The PDK used here is IHP SG13G2 with a modified .lib file: the timing, capacitance and power values were changed, while the .lef, .gds and wire RC files are unchanged. All results below are for the modified .lib, and differ from what the original PDK gives.

==> config.mk <==
export PLATFORM = ihp-sg13g2
export DESIGN_NAME = csa_seq_add_ctrl
export DESIGN_NICKNAME = d
export VERILOG_FILES = /design/src/rtl/csa_seq_add_ctrl.sv
export SDC_FILE = /design/constraint.sdc
export NUM_CORES = 1
export LEC_CHECK = 0
export ABC_CLOCK_PERIOD_IN_PS = 1000
export BUFFER_PORTS_ARGS = -buffer_cell sg13g2_buf_2
export CORE_ASPECT_RATIO = 0.6
export CORE_MARGIN = 17
export CORE_UTILIZATION = 50
export CTS_CLUSTER_SIZE = 8
export DETAILED_ROUTE_END_ITERATION = 16
export GPL_TIMING_DRIVEN = 0
export LIB_FILES = /design/modified/sg13g2_stdcell_typ_1p20V_25C.lib
export PLACE_DENSITY = 0.75
export SYNTH_ARGS = -nofsm -noshare
export SYNTH_HDL_FRONTEND = slang
export SYNTH_SLANG_ARGS = --single-unit
==> constraint.sdc <==
create_clock -name clock -period 1 [get_ports clock]
set_clock_uncertainty 0.1 [all_clocks]
set_input_delay 0 -clock clock [delete_from_list [all_inputs] [get_ports clock]]
set_output_delay 0 -clock clock [all_outputs]
set_load 0.02 [all_outputs]
==> src/rtl/csa_seq_add_ctrl.sv <==
// rtl/csa_seq_add_ctrl.sv - wide adder built by time-sharing one registered SLICE-bit add slice
//
// Optional build macro: CSA_SEQ_ADD_SUB_EN adds a 'sub' input that selects a-b
// (b inverted, carry seeded with 1) on the accept edge.
//
// Flow: IDLE accepts a/b/cin, RUN adds one slice per clock LSB first with the
// carry fed back through a register, DONE presents sum/cout until out_ready.
module csa_seq_add_ctrl #(
  parameter int SLICE  = 7,
  parameter int NSLICE = 4
) (
  input  logic                    clock,
  input  logic                    reset,
  input  logic                    in_valid,
  output logic                    in_ready,
  input  logic [SLICE*NSLICE-1:0] a,
  input  logic [SLICE*NSLICE-1:0] b,
  input  logic                    cin,
`ifdef CSA_SEQ_ADD_SUB_EN
  input  logic                    sub,
`endif
  output logic                    out_valid,
  input  logic                    out_ready,
  output logic [SLICE*NSLICE-1:0] sum,
  output logic                    cout
);

  localparam int W  = SLICE * NSLICE;
  localparam int CW = $clog2(NSLICE);

  typedef enum logic [1:0] {
    IDLE = 2'd0,
    RUN  = 2'd1,
    DONE = 2'd2
  } state_t;

  state_t          state_q;
  state_t          state_d;
  logic [CW-1:0]   cnt_q;
  logic            carry_q;
  logic            cout_q;
  logic [W-1:0]    a_sr;
  logic [W-1:0]    b_sr;
  logic [W-1:0]    sum_sr;
  logic [SLICE:0]  r;
  logic            last_slice;
  logic            accept;
  logic [W-1:0]    b_load;
  logic            carry_load;

  // Operand conditioning applied at the accept edge (subtract = add inverted b plus one)
`ifdef CSA_SEQ_ADD_SUB_EN
  always_comb begin
    b_load     = sub ? ~b : b;
    carry_load = sub ? 1'b1 : cin;
  end
`else
  always_comb begin
    b_load     = b;
    carry_load = cin;
  end
`endif

  // The single shared slice adder: low slice of each operand plus the fed-back carry
  always_comb begin
    r          = {1'b0, a_sr[SLICE-1:0]} + {1'b0, b_sr[SLICE-1:0]} + {{SLICE{1'b0}}, carry_q};
    last_slice = (cnt_q == CW'(NSLICE - 1));
  end

  // State register
  always_ff @(posedge clock) begin
    if (reset) begin
      state_q <= IDLE;
    end else begin
      state_q <= state_d;
    end
  end

  // Next-state and handshake outputs; in_ready is held low while reset is asserted
  always_comb begin
    state_d   = state_q;
    in_ready  = 1'b0;
    out_valid = 1'b0;
    accept    = 1'b0;
    case (state_q)
      IDLE: begin
        in_ready = ~reset;
        accept   = in_valid & ~reset;
        if (accept) begin
          state_d = RUN;
        end
      end
      RUN: begin
        if (last_slice) begin
          state_d = DONE;
        end
      end
      DONE: begin
        out_valid = 1'b1;
        if (out_ready) begin
          state_d = IDLE;
        end
      end
      default: begin
        state_d = IDLE;
      end
    endcase
  end

  // Datapath: load on accept, then shift one slice per RUN cycle; sum/cout hold otherwise
  always_ff @(posedge clock) begin
    if (reset) begin
      cnt_q   <= '0;
      carry_q <= 1'b0;
      cout_q  <= 1'b0;
      a_sr    <= '0;
      b_sr    <= '0;
      sum_sr  <= '0;
    end else begin
      case (state_q)
        IDLE: begin
          if (accept) begin
            a_sr    <= a;
            b_sr    <= b_load;
            carry_q <= carry_load;
            cnt_q   <= '0;
          end
        end
        RUN: begin
          sum_sr  <= {r[SLICE-1:0], sum_sr[W-1:SLICE]};
          carry_q <= r[SLICE];
          a_sr    <= a_sr >> SLICE;
          b_sr    <= b_sr >> SLICE;
          cnt_q   <= last_slice ? '0 : cnt_q + CW'(1);
          if (last_slice) begin
            cout_q <= r[SLICE];
          end
        end
        default: begin
        end
      endcase
    end
  end

  assign sum  = sum_sr;
  assign cout = cout_q;

endmodule
==> ihp-sg13g2_excerpts/config.mk <==
# Some lines of ihp-sg13g2/config.mk
# The design's config.mk overrides what is set with ?=.
export DONT_USE_CELLS += \
sg13g2_lgcp_1 \
sg13g2_sighold \
sg13g2_slgcp_1 \
sg13g2_dfrbp_2
export CORE_MARGIN ?= 17.5
export PLACE_DENSITY ?= 0.65
export MIN_ROUTING_LAYER    ?= Metal2
export MAX_ROUTING_LAYER    ?= Metal5
==> ihp-sg13g2_excerpts/tech.lef <==
# Some lines of ihp-sg13g2/lef/sg13g2_tech.lef
LAYER Metal2
  TYPE ROUTING ;
  DIRECTION VERTICAL ;
  PITCH 0.48 ;
  WIDTH 0.20 ;
END Metal2
LAYER Metal3
  TYPE ROUTING ;
  DIRECTION HORIZONTAL ;
  PITCH 0.42 ;
  WIDTH 0.20 ;
END Metal3
LAYER Metal4
  TYPE ROUTING ;
  DIRECTION VERTICAL ;
  PITCH 0.48 ;
  WIDTH 0.20 ;
END Metal4
LAYER Metal5
  TYPE ROUTING ;
  DIRECTION HORIZONTAL ;
  PITCH 0.42 ;
  WIDTH 0.20 ;
END Metal5
# Some lines of ihp-sg13g2/lef/sg13g2_stdcell.lef
SITE CoreSite
  CLASS CORE ;
  SIZE 0.48 BY 3.78 ;
END CoreSite
==> ihp-sg13g2_excerpts/setRC.tcl <==
# Some lines of ihp-sg13g2/setRC.tcl
# Resistance in kohm and capacitance in pF, per um of wire. Final timing uses extracted values instead.
set_layer_rc -layer Metal2 -resistance 2.53519E-03 -capacitance 1.69121E-04
set_layer_rc -layer Metal3 -resistance 1.54329E-03 -capacitance 1.82832E-04
set_layer_rc -layer Metal4 -resistance 6.31424E-04 -capacitance 1.66454E-04
set_layer_rc -layer Metal5 -resistance 6.84051E-04 -capacitance 8.57431E-05
set_wire_rc -signal -resistance 2.07259E-03 -capacitance 1.73072E-04
set_wire_rc -clock -resistance 2.48603E-03 -capacitance 1.44812E-04
==> ihp-sg13g2_excerpts/modified/cells.lib <==
/* modified .lib: these are not the original PDK's values */
/* An excerpt, not the whole library; the values are the modified ones that the flow read. Cells:
   for some kinds of gate, the type with the most total area after synthesis (run 1). It also covers
   part of the worst setup path after synthesis (run 1). Some of that path's arcs have their delay
   table, with only the index points near the path's slews and loads. Of an arc's conditions, only
   those that set its delay on the path are kept. Further tables are examples, with their first few
   index points only. Other cells, attributes and tables are omitted. */
/* /design/modified/sg13g2_stdcell_typ_1p20V_25C.lib (modified) */
library (sg13g2_stdcell_typ_1p20V_25C) {
  delay_model : table_lookup;
  capacitive_load_unit (1,pf);
  leakage_power_unit : "1pW";
  time_unit : "1ns";
  voltage_unit : "1V";
  nom_voltage : 1.2;
  power_lut_template (POWER_7x7ds1) {
    variable_1 : input_transition_time;
    variable_2 : total_output_net_capacitance;
  }
  lu_table_template (TIMING_DELAY_7x7ds1) {
    variable_1 : input_net_transition;
    variable_2 : total_output_net_capacitance;
  }
  power_lut_template (passive_POWER_7x1ds1) {
    variable_1 : input_transition_time;
  }
  cell (sg13g2_a21oi_1) {
    area : 9.072;
    cell_leakage_power : 51.5147;
    pin (Y) {
      direction : "output";
      function : "!((A1*A2)+B1)";
      max_capacitance : 0.3;
      timing () {
        related_pin : "A1";
        timing_sense : negative_unate;
        timing_type : combinational;
        cell_rise (TIMING_DELAY_7x7ds1) {
          index_1 ("0.0186, 0.0966, 0.174");
          index_2 ("0.001, 0.0234");
          values ( \
            "0.0328371, 0.125092", \
            "0.0508535, 0.147813", \
            "0.0607156, 0.166916" \
          );
        }
      }
      internal_power () {
        related_pin : "B1";
        rise_power (POWER_7x7ds1) {
          index_1 ("0.0186, 0.0966, 0.174");
          index_2 ("0.001, 0.0234, 0.039");
          values ( \
            "0.00112444, 0.00134879, 0.00132809", \
            "0.00109463, 0.00122401, 0.00124809", \
            "0.00117185, 0.00118562, 0.00121546" \
          );
        }
      }
    }
    pin (A1) {
      direction : "input";
      capacitance : 0.00220016;
    }
    pin (A2) {
      direction : "input";
      capacitance : 0.00222613;
    }
    pin (B1) {
      direction : "input";
      capacitance : 0.00210115;
    }
  }
  cell (sg13g2_and2_1) {
    area : 9.072;
    cell_leakage_power : 70.1811;
    pin (X) {
      direction : "output";
      function : "(A*B)";
      max_capacitance : 0.3;
      timing () {
        related_pin : "B";
        timing_sense : positive_unate;
        timing_type : combinational;
        cell_rise (TIMING_DELAY_7x7ds1) {
          index_1 ("0.0186, 0.0966");
          index_2 ("0.001, 0.0234");
          values ( \
            "0.051731, 0.101986", \
            "0.0743009, 0.125132" \
          );
        }
      }
    }
    pin (A) {
      direction : "input";
      capacitance : 0.0020849;
    }
    pin (B) {
      direction : "input";
      capacitance : 0.00207962;
    }
  }
  cell (sg13g2_buf_8) {
    area : 23.5872;
    cell_leakage_power : 512.591;
    pin (X) {
      direction : "output";
      function : "A";
      max_capacitance : 2.4;
      timing () {
        related_pin : "A";
        timing_sense : positive_unate;
        timing_type : combinational;
        cell_rise (TIMING_DELAY_7x7ds1) {
          index_1 ("0.0186, 0.0966");
          index_2 ("0.001, 0.1872, 0.312");
          values ( \
            "0.0502834, 0.11584, 0.15532", \
            "0.0843107, 0.150926, 0.190272" \
          );
        }
      }
    }
    pin (A) {
      direction : "input";
      capacitance : 0.00599605;
    }
  }
  cell (sg13g2_dfrbpq_1) {
    area : 48.9888;
    cell_leakage_power : 275.679;
    pin (Q) {
      direction : "output";
      function : "IQ";
      max_capacitance : 0.3;
      timing () {
        related_pin : "CLK";
        timing_sense : non_unate;
        timing_type : rising_edge;
        cell_fall (TIMING_DELAY_7x7ds1) {
          index_1 ("0.0186, 0.0966, 0.174");
          index_2 ("0.001, 0.0234");
          values ( \
            "0.185142, 0.250942", \
            "0.230273, 0.296224", \
            "0.260612, 0.326528" \
          );
        }
      }
    }
    pin (CLK) {
      direction : "input";
      capacitance : 0.00235423;
      internal_power () {
        rise_power (passive_POWER_7x1ds1) {
          index_1 ("0.0186, 0.0966");
          values ( \
            "0.00751182, 0.00724914" \
          );
        }
      }
    }
    pin (D) {
      direction : "input";
      capacitance : 0.00120668;
    }
    pin (RESET_B) {
      direction : "input";
      capacitance : 0.00432366;
    }
    ff (IQ,IQN) {
      clear : "RESET_B'";
      clocked_on : "CLK";
      next_state : "D";
    }
  }
  cell (sg13g2_inv_1) {
    area : 5.4432;
    cell_leakage_power : 45.9923;
    pin (Y) {
      direction : "output";
      function : "!(A)";
      max_capacitance : 0.3;
      timing () {
        related_pin : "A";
        timing_sense : negative_unate;
        timing_type : combinational;
        cell_rise (TIMING_DELAY_7x7ds1) {
          index_1 ("0.0186, 0.0966");
          index_2 ("0.001, 0.0234");
          values ( \
            "0.0170687, 0.0704644", \
            "0.0330617, 0.105725" \
          );
        }
      }
    }
    pin (A) {
      direction : "input";
      capacitance : 0.00283878;
    }
  }
  cell (sg13g2_mux2_1) {
    area : 18.144;
    cell_leakage_power : 165.047;
    pin (X) {
      direction : "output";
      function : "(!S*A0)+(S*A1)";
      max_capacitance : 0.3;
      timing () {
        related_pin : "S";
        timing_sense : negative_unate;
        timing_type : combinational;
        when : "(A0 * !A1)";
        cell_rise (TIMING_DELAY_7x7ds1) {
          index_1 ("0.0186, 0.0966");
          index_2 ("0.001, 0.0234");
          values ( \
            "0.0843603, 0.134907", \
            "0.10867, 0.159293" \
          );
        }
      }
    }
    pin (A0) {
      direction : "input";
      capacitance : 0.00219663;
    }
    pin (A1) {
      direction : "input";
      capacitance : 0.00227884;
    }
    pin (S) {
      direction : "input";
      capacitance : 0.00398974;
    }
  }
  cell (sg13g2_nand2_1) {
    area : 7.2576;
    cell_leakage_power : 60.9342;
    pin (Y) {
      direction : "output";
      function : "!(A*B)";
      max_capacitance : 0.3;
      internal_power () {
        related_pin : "B";
        rise_power (POWER_7x7ds1) {
          index_1 ("0.0186, 0.0966");
          index_2 ("0.001, 0.0234, 0.039");
          values ( \
            "0.00147698, 0.00158869, 0.00157", \
            "0.00136147, 0.00148561, 0.00148955" \
          );
        }
      }
    }
    pin (A) {
      direction : "input";
      capacitance : 0.00187585;
    }
    pin (B) {
      direction : "input";
      capacitance : 0.00193578;
    }
  }
  cell (sg13g2_nand2b_2) {
    area : 14.5152;
    pin (Y) {
      direction : "output";
      function : "!(!A_N*B)";
      max_capacitance : 0.6;
      timing () {
        related_pin : "A_N";
        timing_sense : positive_unate;
        timing_type : combinational;
        cell_fall (TIMING_DELAY_7x7ds1) {
          index_1 ("0.0186, 0.0966");
          index_2 ("0.001, 0.0468");
          values ( \
            "0.0917928, 0.205174", \
            "0.133402, 0.247028" \
          );
        }
      }
    }
    pin (A_N) {
      direction : "input";
      capacitance : 0.00142979;
    }
    pin (B) {
      direction : "input";
      capacitance : 0.00365018;
    }
  }
  cell (sg13g2_nor2_1) {
    area : 7.2576;
    cell_leakage_power : 53.9003;
    pin (Y) {
      direction : "output";
      function : "!(A+B)";
      max_capacitance : 0.3;
      timing () {
        related_pin : "A";
        timing_sense : negative_unate;
        timing_type : combinational;
        cell_rise (TIMING_DELAY_7x7ds1) {
          index_1 ("0.0186, 0.0966");
          index_2 ("0.001, 0.0234, 0.039");
          values ( \
            "0.0356557, 0.146979, 0.223292", \
            "0.055769, 0.173434, 0.250003" \
          );
        }
      }
    }
    pin (A) {
      direction : "input";
      capacitance : 0.0022501;
    }
    pin (B) {
      direction : "input";
      capacitance : 0.0021601;
    }
  }
  cell (sg13g2_o21ai_1) {
    area : 9.072;
    cell_leakage_power : 68.3856;
    pin (Y) {
      direction : "output";
      function : "!((A1+A2)*B1)";
      max_capacitance : 0.3;
      timing () {
        related_pin : "A2";
        timing_sense : negative_unate;
        timing_type : combinational;
        cell_rise (TIMING_DELAY_7x7ds1) {
          index_1 ("0.0186, 0.0966");
          index_2 ("0.001, 0.0234, 0.039");
          values ( \
            "0.064917, 0.240164, 0.359347", \
            "0.0975661, 0.279711, 0.399285" \
          );
        }
      }
    }
    pin (A1) {
      direction : "input";
      capacitance : 0.00293325;
    }
    pin (A2) {
      direction : "input";
      capacitance : 0.00290632;
    }
    pin (B1) {
      direction : "input";
      capacitance : 0.00279238;
    }
  }
  cell (sg13g2_or2_1) {
    area : 9.072;
    pin (X) {
      direction : "output";
      function : "(A+B)";
      max_capacitance : 0.3;
      timing () {
        related_pin : "A";
        timing_sense : positive_unate;
        timing_type : combinational;
        cell_fall (TIMING_DELAY_7x7ds1) {
          index_1 ("0.0186, 0.0966, 0.174");
          index_2 ("0.001, 0.0234, 0.039");
          values ( \
            "0.0880919, 0.149507, 0.183734", \
            "0.115984, 0.17818, 0.212437", \
            "0.135465, 0.199261, 0.233781" \
          );
        }
      }
    }
    pin (A) {
      direction : "input";
      capacitance : 0.00227125;
    }
    pin (B) {
      direction : "input";
      capacitance : 0.00211335;
    }
  }
  cell (sg13g2_or3_1) {
    area : 12.7008;
    cell_leakage_power : 74.373;
    pin (X) {
      direction : "output";
      function : "(A+B+C)";
      max_capacitance : 0.3;
    }
    pin (A) {
      direction : "input";
      capacitance : 0.00238669;
    }
    pin (B) {
      direction : "input";
      capacitance : 0.00232542;
    }
    pin (C) {
      direction : "input";
      capacitance : 0.00221083;
    }
  }
  cell (sg13g2_tiehi) {
    area : 7.2576;
    cell_leakage_power : 23.2264;
    pin (L_HI) {
      direction : "output";
      function : "1";
    }
  }
  cell (sg13g2_xnor2_1) {
    area : 14.5152;
    cell_leakage_power : 89.5928;
    pin (Y) {
      direction : "output";
      function : "!(A^B)";
      max_capacitance : 0.3;
      timing () {
        related_pin : "A";
        timing_sense : non_unate;
        timing_type : combinational;
        cell_rise (TIMING_DELAY_7x7ds1) {
          index_1 ("0.0186, 0.0966");
          index_2 ("0.001, 0.0234");
          values ( \
            "0.041885, 0.14354", \
            "0.0630921, 0.168309" \
          );
        }
      }
    }
    pin (A) {
      direction : "input";
      capacitance : 0.00432878;
    }
    pin (B) {
      direction : "input";
      capacitance : 0.003918;
    }
  }
}
(results with the modified .lib)
The excerpt's cells in the synthesized netlist (run 1)
{"cell": "dfrbpq_1", "count": 90, "total_area_um2": 4409.0}
{"cell": "a21oi_1", "count": 115, "total_area_um2": 1043.3}
{"cell": "nand2_1", "count": 139, "total_area_um2": 1008.8}
{"cell": "nor2_1", "count": 69, "total_area_um2": 500.8}
{"cell": "buf_8", "count": 21, "total_area_um2": 495.3}
{"cell": "o21ai_1", "count": 16, "total_area_um2": 145.2}
{"cell": "xnor2_1", "count": 7, "total_area_um2": 101.6}
{"cell": "and2_1", "count": 4, "total_area_um2": 36.3}
{"cell": "inv_1", "count": 5, "total_area_um2": 27.2}
{"cell": "or3_1", "count": 2, "total_area_um2": 25.4}
{"cell": "mux2_1", "count": 1, "total_area_um2": 18.1}
{"cell": "or2_1", "count": 2, "total_area_um2": 18.1}
{"cell": "nand2b_2", "count": 1, "total_area_um2": 14.5}
{"cell": "tiehi", "count": 1, "total_area_um2": 7.3}
{"cell": "other types (20)", "count": 81, "total_area_um2": 904.7}
{"cell": "all cells", "count": 554, "total_area_um2": 8755.6}

Worst setup path after synthesis (run 1), arc by arc
OpenSTA, ideal clock, no wires.
{"block": "synth_path_start", "kind": "register -> register", "launch_clk_at_ns": 0.0000}
{"cell": "dfrbpq_1", "pins": "CLK->Q", "edge_in_out": "rise->fall", "input_slew_ns": 0.0000, "fanout": 5, "load_pF": 0.0148, "arc_delay_ns": 0.2150, "out_arrival_ns": 0.2150}
{"cell": "nand2b_2", "pins": "A_N->Y", "edge_in_out": "fall->fall", "input_slew_ns": 0.0650, "fanout": 2, "load_pF": 0.0048, "arc_delay_ns": 0.1259, "out_arrival_ns": 0.3409}
{"cell": "or2_1", "pins": "A->X", "edge_in_out": "fall->fall", "input_slew_ns": 0.0343, "fanout": 2, "load_pF": 0.0062, "arc_delay_ns": 0.1079, "out_arrival_ns": 0.4488}
{"cell": "mux2_1", "pins": "S->X", "edge_in_out": "fall->rise", "input_slew_ns": 0.0359, "fanout": 1, "load_pF": 0.0021, "arc_delay_ns": 0.0923, "out_arrival_ns": 0.5411}
{"cell": "and2_1", "pins": "B->X", "edge_in_out": "rise->rise", "input_slew_ns": 0.0241, "fanout": 2, "load_pF": 0.0057, "arc_delay_ns": 0.0640, "out_arrival_ns": 0.6051}
{"cell": "o21ai_1", "pins": "B1->Y", "edge_in_out": "rise->fall", "input_slew_ns": 0.0280, "fanout": 1, "load_pF": 0.0027, "arc_delay_ns": 0.0450, "out_arrival_ns": 0.6502}
{"cell": "o21ai_1", "pins": "A2->Y", "edge_in_out": "fall->rise", "input_slew_ns": 0.0444, "fanout": 1, "load_pF": 0.0012, "arc_delay_ns": 0.0773, "out_arrival_ns": 0.7274}
{"block": "synth_capture", "arrival_time_ns": 0.7274, "t_required_ns": 0.7460, "path_slack_ns": 0.0185}

(results with the modified .lib)
==> impl_metrics.tcl, run 1 <==
set metrics [dict create \
    status "finished, violations left" \
    violations "fanout limit, setup timing" \
    fin_util_pct 93.6 \
    hold_viol_final 0 \
    core_area_um2 16700 \
    layout.cells.non_filler 904 \
    synth-compound-area-share_pct 16.4 \
    synth-main-ff-cell "dfrbpq_1" \
    drv_slew 0 \
    drv_fanout 1 \
    cpMostUsedCell "o21ai_1" \
    cts_tree "done" \
    synth_comb_area_leader "simple AND/OR/NAND/NOR gates" \
    fp.dieW_um 205 \
    cts.path.max_buffers 2 \
    drcViolationCount 0 \
    drt_first_pass_iters 5 \
    worstPathCellList "or2_1 > a22oi_1 > nor3_1 > o21ai_1 > o21ai_1" \
    dpl_cell_area_um2 10500 \
    dp_cells 772 \
    rsz0062_at_grt "yes" \
    nets 961 \
    detailedPlace.worstSlack_ps -595 \
    htreeDepth 4 \
    die_area_um2 28000 \
    n_antenna_cell 0 \
    seqPwrFrac_pct 39.4 \
    start_util_pct 52.3 \
    dp_hpwl_um 16300 \
    worstPathMaxFanout 4 \
    p_total_mw 9.23 \
    slew_headroom_pct 88.9 \
    setup_violations 91 \
    fin_ws_ps -356 \
    synthTopCellsByCount "nand2_1, a21oi_1, dfrbpq_1" \
    critPathKind "flop to flop" \
    cp-end-kind "flop" \
    clockPowerShare_pct 35.3 \
    hold_path.class "primary input to flop" \
    ys_seq_area_share_pct 50.4 \
    vias 6246 \
    io_pins 92 \
    holdWs_ps 56.9 \
    wl_per_cell_um 41.8 \
    synth_top_cell_area_share_pct 50.4 \
    gp_congestion 0.505 \
    yosys_warnings 1 \
    slowest_delay_ps 350 \
    switching_power_mw 2.40 \
    routed_wl_um 37800 \
    antenna_left 0 \
    setup_tns_ps -15500 \
    grtUsageTotal_pct 13.6 \
    synthMuxAreaShare_pct 0.207 \
    syn_inst 554 \
    min_period_over_period_pct 136 \
    n_fill_cell 290 \
    tightest_slew_ps 278 \
    cts.sinks 90 \
    p_leak_nw 193 \
    grt_overflow 0 \
    syn_area_um2 8760 \
    cts_root_buf "buf_8" \
    p_sw_share_pct 26.0 \
    avgSynthCellArea_um2 15.8 \
    synth_cell_types 34 \
    cp.required_ps 930 \
    die_y_um 137 \
    drv_cap 0 \
    cts_buffers 17 \
    grt_max_degree 17 \
    period_needed_ps 1360 \
    antenna_found_initial 0 \
    ir_worst_vdd_uv 8870 \
    grt_pass1_wl_um 41600 \
    wl_metal3_um 15200 \
    wl_metal4_um 4810 \
    syn2layout_area_growth_pct 78.9 \
    final_layout_size_suffix_gt1_share_pct 51.0 \
    yosys.area_share.simple_pct 21.3 \
    grt_pass1_vias 5527 \
    cp.arrival_ps 1290 \
    clk_pin_slew_worst_paths_ps 30 \
    synth_xor_area_share_pct 1.99 \
    num_tap_cells 0 \
    synth.most_common_cell "nand2_1" \
    yosys.area.top_type "dfrbpq_1" \
    final_area_um2 15700 \
    max_freq_mhz 737 \
    internal-power_mw 6.83 \
    slowest_stage "dfrbpq_1" \
    drt-vias-per-instance 6.91 \
    floorplan.rows 26 \
    clock_latency_ps 230 \
    drt-metal2-wl_um 17800 \
    start_kind "flop" \
    port-buffer-count 90 \
    p_per_area_nw_per_um2 589 \
    drt_iter0_drc 790 \
    ys_top_cells_by_area "dfrbpq_1, a21oi_1, nand2_1" \
    synth_seq_cells 90 \
    comb_power_share_pct 25.3 \
]
-- routing by layer --
| layer | up-vias | GRT usage (%) | part of all wire, % |
|---|---|---|---|
| Metal1 | 2512 | - | - |
| Metal4 | 19 | 1.70 | 13 |
| Metal2 | 3095 | 34.7 | 47 |
| Metal5 | - | 0 | 0.25 |
| Metal3 | 620 | 20.1 | 40 |
-- cell usage in the layout, fill, tap and decap left out --
master | netlist | routed
a21oi_2 | 1 | 103
nand2b_2 | 1 | 1
inv_1 | 5 | 4
nor2_2 | 1 | 48
nor4_1 | 1 | 1
nor2_1 | 69 | 22
tiehi | 1 | 90
dfrbpq_1 | 90 | 83
xor2_1 | 5 | 5
nor2b_1 | 4 | 4
a21o_1 | 2 | 2
buf_1 | 9 | 45
nor2b_2 | 2 | 2
inv_8 | 0 | 1
a21oi_1 | 115 | 13
nand2b_1 | 2 | 2
dfrbpq_2 | 0 | 7
buf_8 | 21 | 40
buf_16 | 1 | 60
mux2_1 | 1 | 1
nor3_1 | 2 | 1
o21ai_1 | 16 | 16
a22oi_1 | 18 | 18
nand3_1 | 3 | 3
and4_1 | 2 | 2
nand2_2 | 0 | 88
or3_1 | 2 | 2
and2_1 | 4 | 3
a221oi_1 | 1 | 1
and3_1 | 1 | 1
buf_4 | 4 | 7
and2_2 | 0 | 1
or2_1 | 2 | 2
nand2_1 | 139 | 51
dlygate4sd3_1 | 0 | 62
buf_2 | 17 | 99
nor3_2 | 3 | 4
xnor2_1 | 7 | 7
nand4_1 | 2 | 2
-- state kept, by name, summed over array words and instances (netlist names) --
| name | flops |
|---|---|
| a_sr | 28 |
| b_sr | 28 |
| sum | 28 |
| cnt_q | 2 |
| state_q | 2 |
| carry_q | 1 |
| cout | 1 |
-- cell type report --
type | count | area (um2) | area share, %
timing repair buffer | 242 | 3860 | 24.7
tie | 90 | 653 | 4.17
inverter | 5 | 39.9 | 0.255
clock buffer | 23 | 836 | 5.34
sequential | 90 | 4420 | 28.2
buffer | 48 | 1300 | 8.32
multi-input combinational | 406 | 4550 | 29.0
-- cell families (layout without fill, tap and decap cells) --
family | after synthesis | count (layout)
AOI/OAI and AO/OA | 153 | 153
xor gates and xnor gates | 12 | 12
buffers and inverters | 57 | 318
DFF | 90 | 90
muxes | 1 | 1
other | 1 | 90
and+or+nand+nor | 240 | 240
-- final timing paths --
path | from | end | slack [ps] | cells past startpoint
max | b_sr[6] | carry_q | -360 | 5
min | reset | b_sr[24] | 60 | 6
max reg2reg | b_sr[6] | carry_q | -360 | 5
min reg2reg | a_sr[13] | a_sr[13] | 230 | 2
-- power groups by stage --
| stage | combinational (mW) | sequential, mW | clock (mW) |
|---|---|---|---|
| finish | 2.34 | 3.63 | 3.26 |
| global route | 2.42 | 3.64 | 3.37 |
| CTS | 1.69 | 3.59 | 3.11 |
| detailed placement | 0.962 | 3.60 | 0 |
| global placement | 0.858 | 3.59 | 0 |
| floorplan | 0.574 | 3.59 | 0 |
-- critical path: cells and delay by family (launching register included) --
kind,cells,cell delay (ps)
compound gates,3,420
flops,1,350
simple gates,2,300
-- what timing repair did --
action,4_1_cts,5_1_grt
endpoints found under the setup margin,88,91
resized for setup,251,187
endpoints found under the hold margin,62,0
pin swaps,24,43
setup buffers,22,32
hold buffers,62,0
Power figures use the tool's default switching activity.
==> run 2, diff against run 1 <==
- ABC_AREA: unset -> 1
- HOLD_SLACK_MARGIN: unset -> 0.12
- PLACE_DENSITY: 0.75 -> 0.76
(results with the modified .lib)
==> impl_metrics.tcl, run 2 <==
set metrics [dict create \
    status "stopped before the end" \
    failing_step "5_1_grt" \
    error_line "[ERROR DPL-0038] Utilization greater than 100%, impossible to legalize" \
    ys_top_cells_by_area "dfrbpq_1, nor2_1, a21oi_1" \
    syn_inst 520 \
    dp_cells 736 \
    gp_congestion 0.481 \
    yosys.area.top_type "dfrbpq_1" \
    ys_seq_area_share_pct 54.5 \
    grt_max_degree 17 \
    htreeDepth 4 \
    synth_cell_types 22 \
    worstEndpointGrtRepair "sum[27]$_SDFFE_PP0P_/D" \
    cts.path.max_buffers 2 \
    fp.dieW_um 198 \
    die_y_um 133 \
    synth.most_common_cell "nor2_1" \
    yosys_warnings 1 \
    synth_seq_cells 90 \
    synth-main-ff-cell "dfrbpq_1" \
    cts.sinks 90 \
    port-buffer-count 90 \
    avgSynthCellArea_um2 15.6 \
    floorplan.rows 25 \
    cts_buffers 17 \
    synth_top_cell_area_share_pct 54.5 \
    start_util_pct 52.3 \
    worstEndpointType "register input" \
    synthTopCellsByCount "nor2_1, a21oi_1, dfrbpq_1" \
    dp_hpwl_um 15100 \
    cts_root_buf "buf_8" \
    io_pins 92 \
    syn_area_um2 8090 \
]
[run 2: cells by family after synthesis]
logic type      Yosys count  share of synthesized area, %
compound gates          116                          13.6
xor+xnor                  8                          1.44
buf+inv                  48                          4.35
flops                    90                          54.5
other cells               1                        0.0897
simple gates            257                          26.1
[run 2: repair_timing]
item / CTS
endpoints found under the setup margin: 90
pin swaps: 69
gates cloned: 0
resized for setup: 310
hold endpoints to repair: 74
setup buffers: 66
hold buffers: 60
[run 2: stage by stage]
| stage | utilization (%) | setup WS, ps | hold slack (ps) | setup TNS (ps) | area, um2 |
|---|---|---|---|---|---|
| after detailed placement | 63.5 | -628 | 68.2 | -32260 | 9820 |
| after floorplan | - | -84.4 | 8.70 | -275 | 8740 |
| after global placement | 61.8 | -177 | 65.2 | -7440 | 9550 |
| after CTS | 92.7 | -188 | 160 | -6900 | 14300 |
==> run 3, diff against run 2 <==
- ABC_CLOCK_PERIOD_IN_PS: 1000 -> 1300
- CORE_ASPECT_RATIO: 0.6 -> unset
- CORE_UTILIZATION: 50 -> 35
- CTS_CLUSTER_SIZE: 8 -> unset
- HOLD_SLACK_MARGIN: 0.12 -> unset
- PLACE_DENSITY: 0.76 -> unset
- PLACE_DENSITY_LB_ADDON: unset -> 0.15
- clock period: 1 -> 1.3 ns (I/O delays scaled with it)
(results with the modified .lib)
==> impl_metrics.tcl, run 3 <==
set metrics [dict create \
    whs_path_depth 4 \
    slowest_stage "dfrbpq_2" \
    synth_top_cell_area_share_pct 54.5 \
    rrSetupSlack_ps 110 \
    final_common_cell "nor2_1" \
    critical-path-top-delay-family "buffers and inverters" \
    n_antenna_cell 0 \
    p_per_area_nw_per_um2 523 \
    clockPowerShare_pct 38.4 \
    cp.required_ps 1280 \
    wl_metal3_um 7840 \
    drt_first_pass_iters 4 \
    die_y_um 186 \
    grt_max_degree 17 \
    grt_overflow 0 \
    port-buffer-count 90 \
    switching_power_mw 1.36 \
    vias 4084 \
    core_area_um2 22400 \
    hp-start "reset" \
    cp.arrival_ps 1170 \
    p_total_mw 6.15 \
    routed_wl_um 18500 \
    layout.cells.non_filler 821 \
    drt-vias-per-instance 4.97 \
    hold_path.class "primary input to flop" \
    setup_tns_ps 0 \
    critPathKind "flop to flop" \
    ir_worst_vdd_uv 12100 \
    synth.most_common_cell "nor2_1" \
    grt_pass1_wl_um 29700 \
    dpl_cell_area_um2 9820 \
    p_sw_share_pct 22.2 \
    cp-end-kind "flop" \
    htreeDepth 4 \
    reg2reg_to "b_sr[14]" \
    antenna_found_initial 0 \
    final_layout_size_suffix_gt1_share_pct 19.7 \
    avgSynthCellArea_um2 15.6 \
    cts_tree "done" \
    holdWs_ps 9.77 \
    rsz0062_at_grt "no" \
    grtUsageTotal_pct 7.57 \
    synth-main-ff-cell "dfrbpq_1" \
    min_to "state_q[1]" \
    start_kind "flop" \
    clock_latency_ps 220 \
    cts_root_buf "buf_8" \
    syn2layout_area_growth_pct 45.5 \
    n_fill_cell 1285 \
    grt_pass1_vias 4479 \
    drcViolationCount 0 \
    tightest_slew_ps 170 \
    fp.dieW_um 186 \
    drv_slew 0 \
    wl_metal4_um 118 \
    worstPathCellList "nor2_1 > inv_1 > a21oi_2 > nor2_2 > inv_4 > buf_2 > buf_8 > buf_2 > buf_4 > a21oi_1 > nor2_1" \
    wl_per_cell_um 22.5 \
    crit_buf_inv 6 \
    r2r_cells 11 \
    seqPwrFrac_pct 46.6 \
    gp_congestion 0.510 \
    cts.path.max_buffers 2 \
    io_pins 92 \
    nets 878 \
    fin_ws_ps 111 \
    drt-metal2-wl_um 10600 \
    fin_util_pct 52.7 \
    hold_viol_final 0 \
    comb_power_share_pct 15.0 \
    ys_seq_area_share_pct 54.5 \
    syn_inst 520 \
    slowest_delay_ps 220 \
    worstPathMaxFanout 8 \
    synthTopCellsByCount "nor2_1, a21oi_1, dfrbpq_1" \
    violations "fanout limit" \
    cts_buffers 17 \
    slew_headroom_pct 93.2 \
    detailedPlace.worstSlack_ps -286 \
    drv_fanout 1 \
    status "finished, violations left" \
    ys_top_cells_by_area "dfrbpq_1, nor2_1, a21oi_1" \
    dp_cells 736 \
    num_tap_cells 0 \
    clk_pin_slew_worst_paths_ps 20 \
    final_cell_mix "nor2_1, buf_2, a21oi_1" \
    floorplan.rows 39 \
    synth_cell_types 22 \
    cts.sinks 90 \
    dp_hpwl_um 14600 \
    setup_violations 0 \
    yosys.area.top_type "dfrbpq_1" \
    final_area_um2 11800 \
    period_needed_ps 1190 \
    p_leak_nw 336 \
    syn_area_um2 8090 \
    r2r_start "state_q[1]" \
    die_area_um2 34600 \
    min_period_over_period_pct 91.5 \
    max_freq_mhz 841 \
    start_util_pct 36.2 \
    antenna_left 0 \
    drt_iter0_drc 185 \
    internal-power_mw 4.79 \
    yosys_warnings 1 \
    synth_seq_cells 90 \
    drv_cap 0 \
]
-- run 3: how the worst max path moves through the flow --
stage                          start         end  slack (ps)  cells after the start
final                     state_q[1]    b_sr[14]         110                     11
after global routing      state_q[0]      sum[7]          10                      9
after CTS                 state_q[1]    a_sr[23]           4                     11
after detailed placement  state_q[0]  state_q[0]        -290                     10
after global placement    state_q[0]  state_q[0]         100                      7
after floorplan              a_sr[1]     sum[27]         220                     15
-- run 3: power groups by stage --
stage / clock (mW) / sequential [mW] / combinational, mW
after floorplan: 0 / 2.91 / 0.399
after global placement: 0 / 2.88 / 0.727
after detailed placement: 0 / 2.89 / 0.796
after CTS: 2.41 / 2.87 / 0.903
after global routing: 2.52 / 2.89 / 1.07
final: 2.36 / 2.87 / 0.921
-- run 3: cell type report --
class | count | area [um2] | share of cell area, %
timing repair buffer | 189 | 2170 | 18.4
buffer | 36 | 296 | 2.51
multi-input combinational | 381 | 3330 | 28.3
inverter | 12 | 72.6 | 0.616
tie | 90 | 653 | 5.55
clock buffer | 23 | 836 | 7.10
sequential | 90 | 4410 | 37.5
-- run 3: logic make-up after synthesis --
logic type	after synthesis	share of synthesized area, %
flops	90	54.5
xor+xnor	8	1.44
other cells	1	0.0897
buf+inv	48	4.35
compound gates	116	13.6
simple gates	257	26.1
-- run 3: layer usage --
layer	share of wire [%]	up-vias	GRT usage, %
Metal5	0	-	0
Metal4	0.64	0	0
Metal3	42	29	11.5
Metal2	57	1760	19.7
Metal1	-	2295	-
-- run 3: timing repair --
item,in CTS,in global routing
setup buffers,0,2
setup endpoints to repair,41,38
endpoints found under the hold margin,64,0
gates resized for setup,13,15
hold buffers,60,0
pin swaps,0,1
-- run 3: tightest hold or removal path: cells and delay by family --
family / cells / cell delay (ps)
buffers and inverters: 3 / 280
AO/OA/AOI/OAI: 1 / 20
==> run 4, diff against run 3 <==
==> constraint.sdc (replaced) <==
create_clock -name clock -period 1.3 [get_ports clock]
set_clock_uncertainty 0.1 [all_clocks]
set_input_delay 0.13 -clock clock [delete_from_list [all_inputs] [get_ports clock]]
set_output_delay 0.13 -clock clock [all_outputs]
set_load 0.02 [all_outputs]
(results with the modified .lib)
==> impl_metrics.tcl, run 4 (synthesis results as in run 3) <==
set metrics [dict create \
    p_per_area_nw_per_um2 551 \
    antenna_left 0 \
    htreeDepth 4 \
    final_common_cell "nor2_1" \
    grt_overflow 0 \
    dp_cells 736 \
    core_area_um2 22400 \
    drt_first_pass_iters 4 \
    floorplan.rows 39 \
    num_tap_cells 0 \
    tightest_slew_ps 171 \
    cts_buffers 17 \
    grt_max_degree 17 \
    fp.dieW_um 186 \
    slowest_stage "dfrbpq_2" \
    drv_slew 0 \
    status "finished, violations left" \
    n_fill_cell 1343 \
    antenna_found_initial 0 \
    ir_worst_vdd_uv 12000 \
    wl_metal4_um 124 \
    final_layout_size_suffix_gt1_share_pct 20.9 \
    drt-vias-per-instance 5.03 \
    nets 833 \
    start_util_pct 36.2 \
    cp.arrival_ps 1170 \
    slowest_delay_ps 220 \
    drcViolationCount 0 \
    critical-path-top-delay-family "buffers and inverters" \
    cts_root_buf "buf_8" \
    clock_latency_ps 220 \
    gp_congestion 0.510 \
    start_kind "flop" \
    drv_fanout 1 \
    grtUsageTotal_pct 7.28 \
    layout.cells.non_filler 776 \
    detailedPlace.worstSlack_ps -286 \
    fin_ws_ps 112 \
    period_needed_ps 1190 \
    dpl_cell_area_um2 9820 \
    cts.sinks 90 \
    drt_iter0_drc 161 \
    setup_tns_ps 0 \
    grt_pass1_wl_um 28300 \
    routed_wl_um 17900 \
    critPathKind "flop to flop" \
    max_freq_mhz 842 \
    p_leak_nw 341 \
    cp-end-kind "flop" \
    slew_headroom_pct 93.2 \
    dp_hpwl_um 14600 \
    violations "fanout limit" \
    cts.path.max_buffers 2 \
    drv_cap 0 \
    n_antenna_cell 0 \
    seq_area_um2 4410 \
    hold_viol_final 0 \
    worstPathMaxFanout 8 \
    rsz0062_at_grt "no" \
    port-buffer-count 90 \
    vias 3905 \
    final_cell_mix "nor2_1, buf_2, a21oi_1" \
    io_pins 92 \
    die_area_um2 34600 \
    syn2layout_area_growth_pct 36.4 \
    final_area_um2 11000 \
    hold_path.class "primary input to flop" \
    cts_tree "done" \
    worstPathCellList "nor2_1 > inv_1 > a21oi_2 > nor2_2 > inv_4 > buf_2 > buf_8 > buf_2 > buf_4 > a21oi_1 > nor2_1" \
    crit_buf_inv 6 \
    wl_per_cell_um 23.1 \
    cp.required_ps 1280 \
    clk_pin_slew_worst_paths_ps 20 \
    grt_pass1_vias 4276 \
    setup_violations 0 \
    multiInputGateArea_um2 3330 \
    wl_metal3_um 7770 \
    min_period_over_period_pct 91.4 \
    die_y_um 186 \
    drt-metal2-wl_um 10000 \
]
==> run 4: changes by cell type in the layout (fill, tap and decap cells not counted), sizes merged <==
cell	previous run	this run
dlygate4sd3	60	15
==> run 4: final timing paths <==
kind	startpoint	to	slack, ps	cells past startpoint
max	state_q[1]	b_sr[14]	110	11
min	reset	sum[2]	20	3
max reg2reg	state_q[1]	b_sr[14]	110	11
min reg2reg	cnt_q[1]	cnt_q[1]	210	2
==> run 4: stage by stage <==
step / power, mW / hold slack (ps) / util (%)
floorplan: 3.31 / 139 / -
global placement: 3.61 / 189 / 42.7
detailed placement: 3.68 / 198 / 43.9
CTS: 6.11 / 8.70 / 49.0
global route: 6.40 / 10.1 / 49.4
finish: 6.08 / 24.7 / 49.4
==> run 4: layout make-up <==
type / instances / area share (%)
buffer: 36 / 2.68
clock buffer: 23 / 7.58
inverter: 12 / 0.657
multi-input combinational: 381 / 30.2
sequential: 90 / 40.0
tie: 90 / 5.92
timing repair buffer: 144 / 13.0
==> run 4: where the power goes <==
| part | switching [mW] | internal (mW) |
|---|---|---|
| Sequential | 0.0881 | 2.78 |
| Clock | 0.730 | 1.63 |
| Combinational | 0.535 | 0.317 |
==> run 4: tightest hold or removal path, delay by kind of cell <==
kind / cells / cell delay (ps)
AND/OR/NAND/NOR: 1 / 40
buffers and inverters: 2 / 140
==> run 4: per-layer routing <==
layer,track usage (%),vias up,share of wire [%]
Metal1,-,2205,-
Metal2,18.6,1675,56
Metal3,11.3,25,43
Metal4,0,0,0.69
Metal5,0,-,0
==> run 4: repair_timing <==
action / CTS / global route
hold buffers: 15 / 0
setup buffers: 0 / 2
gates resized for setup: 13 / 15
pin swaps: 0 / 1
endpoints found under the setup margin: 41 / 38
endpoints found under the hold margin: 15 / 0
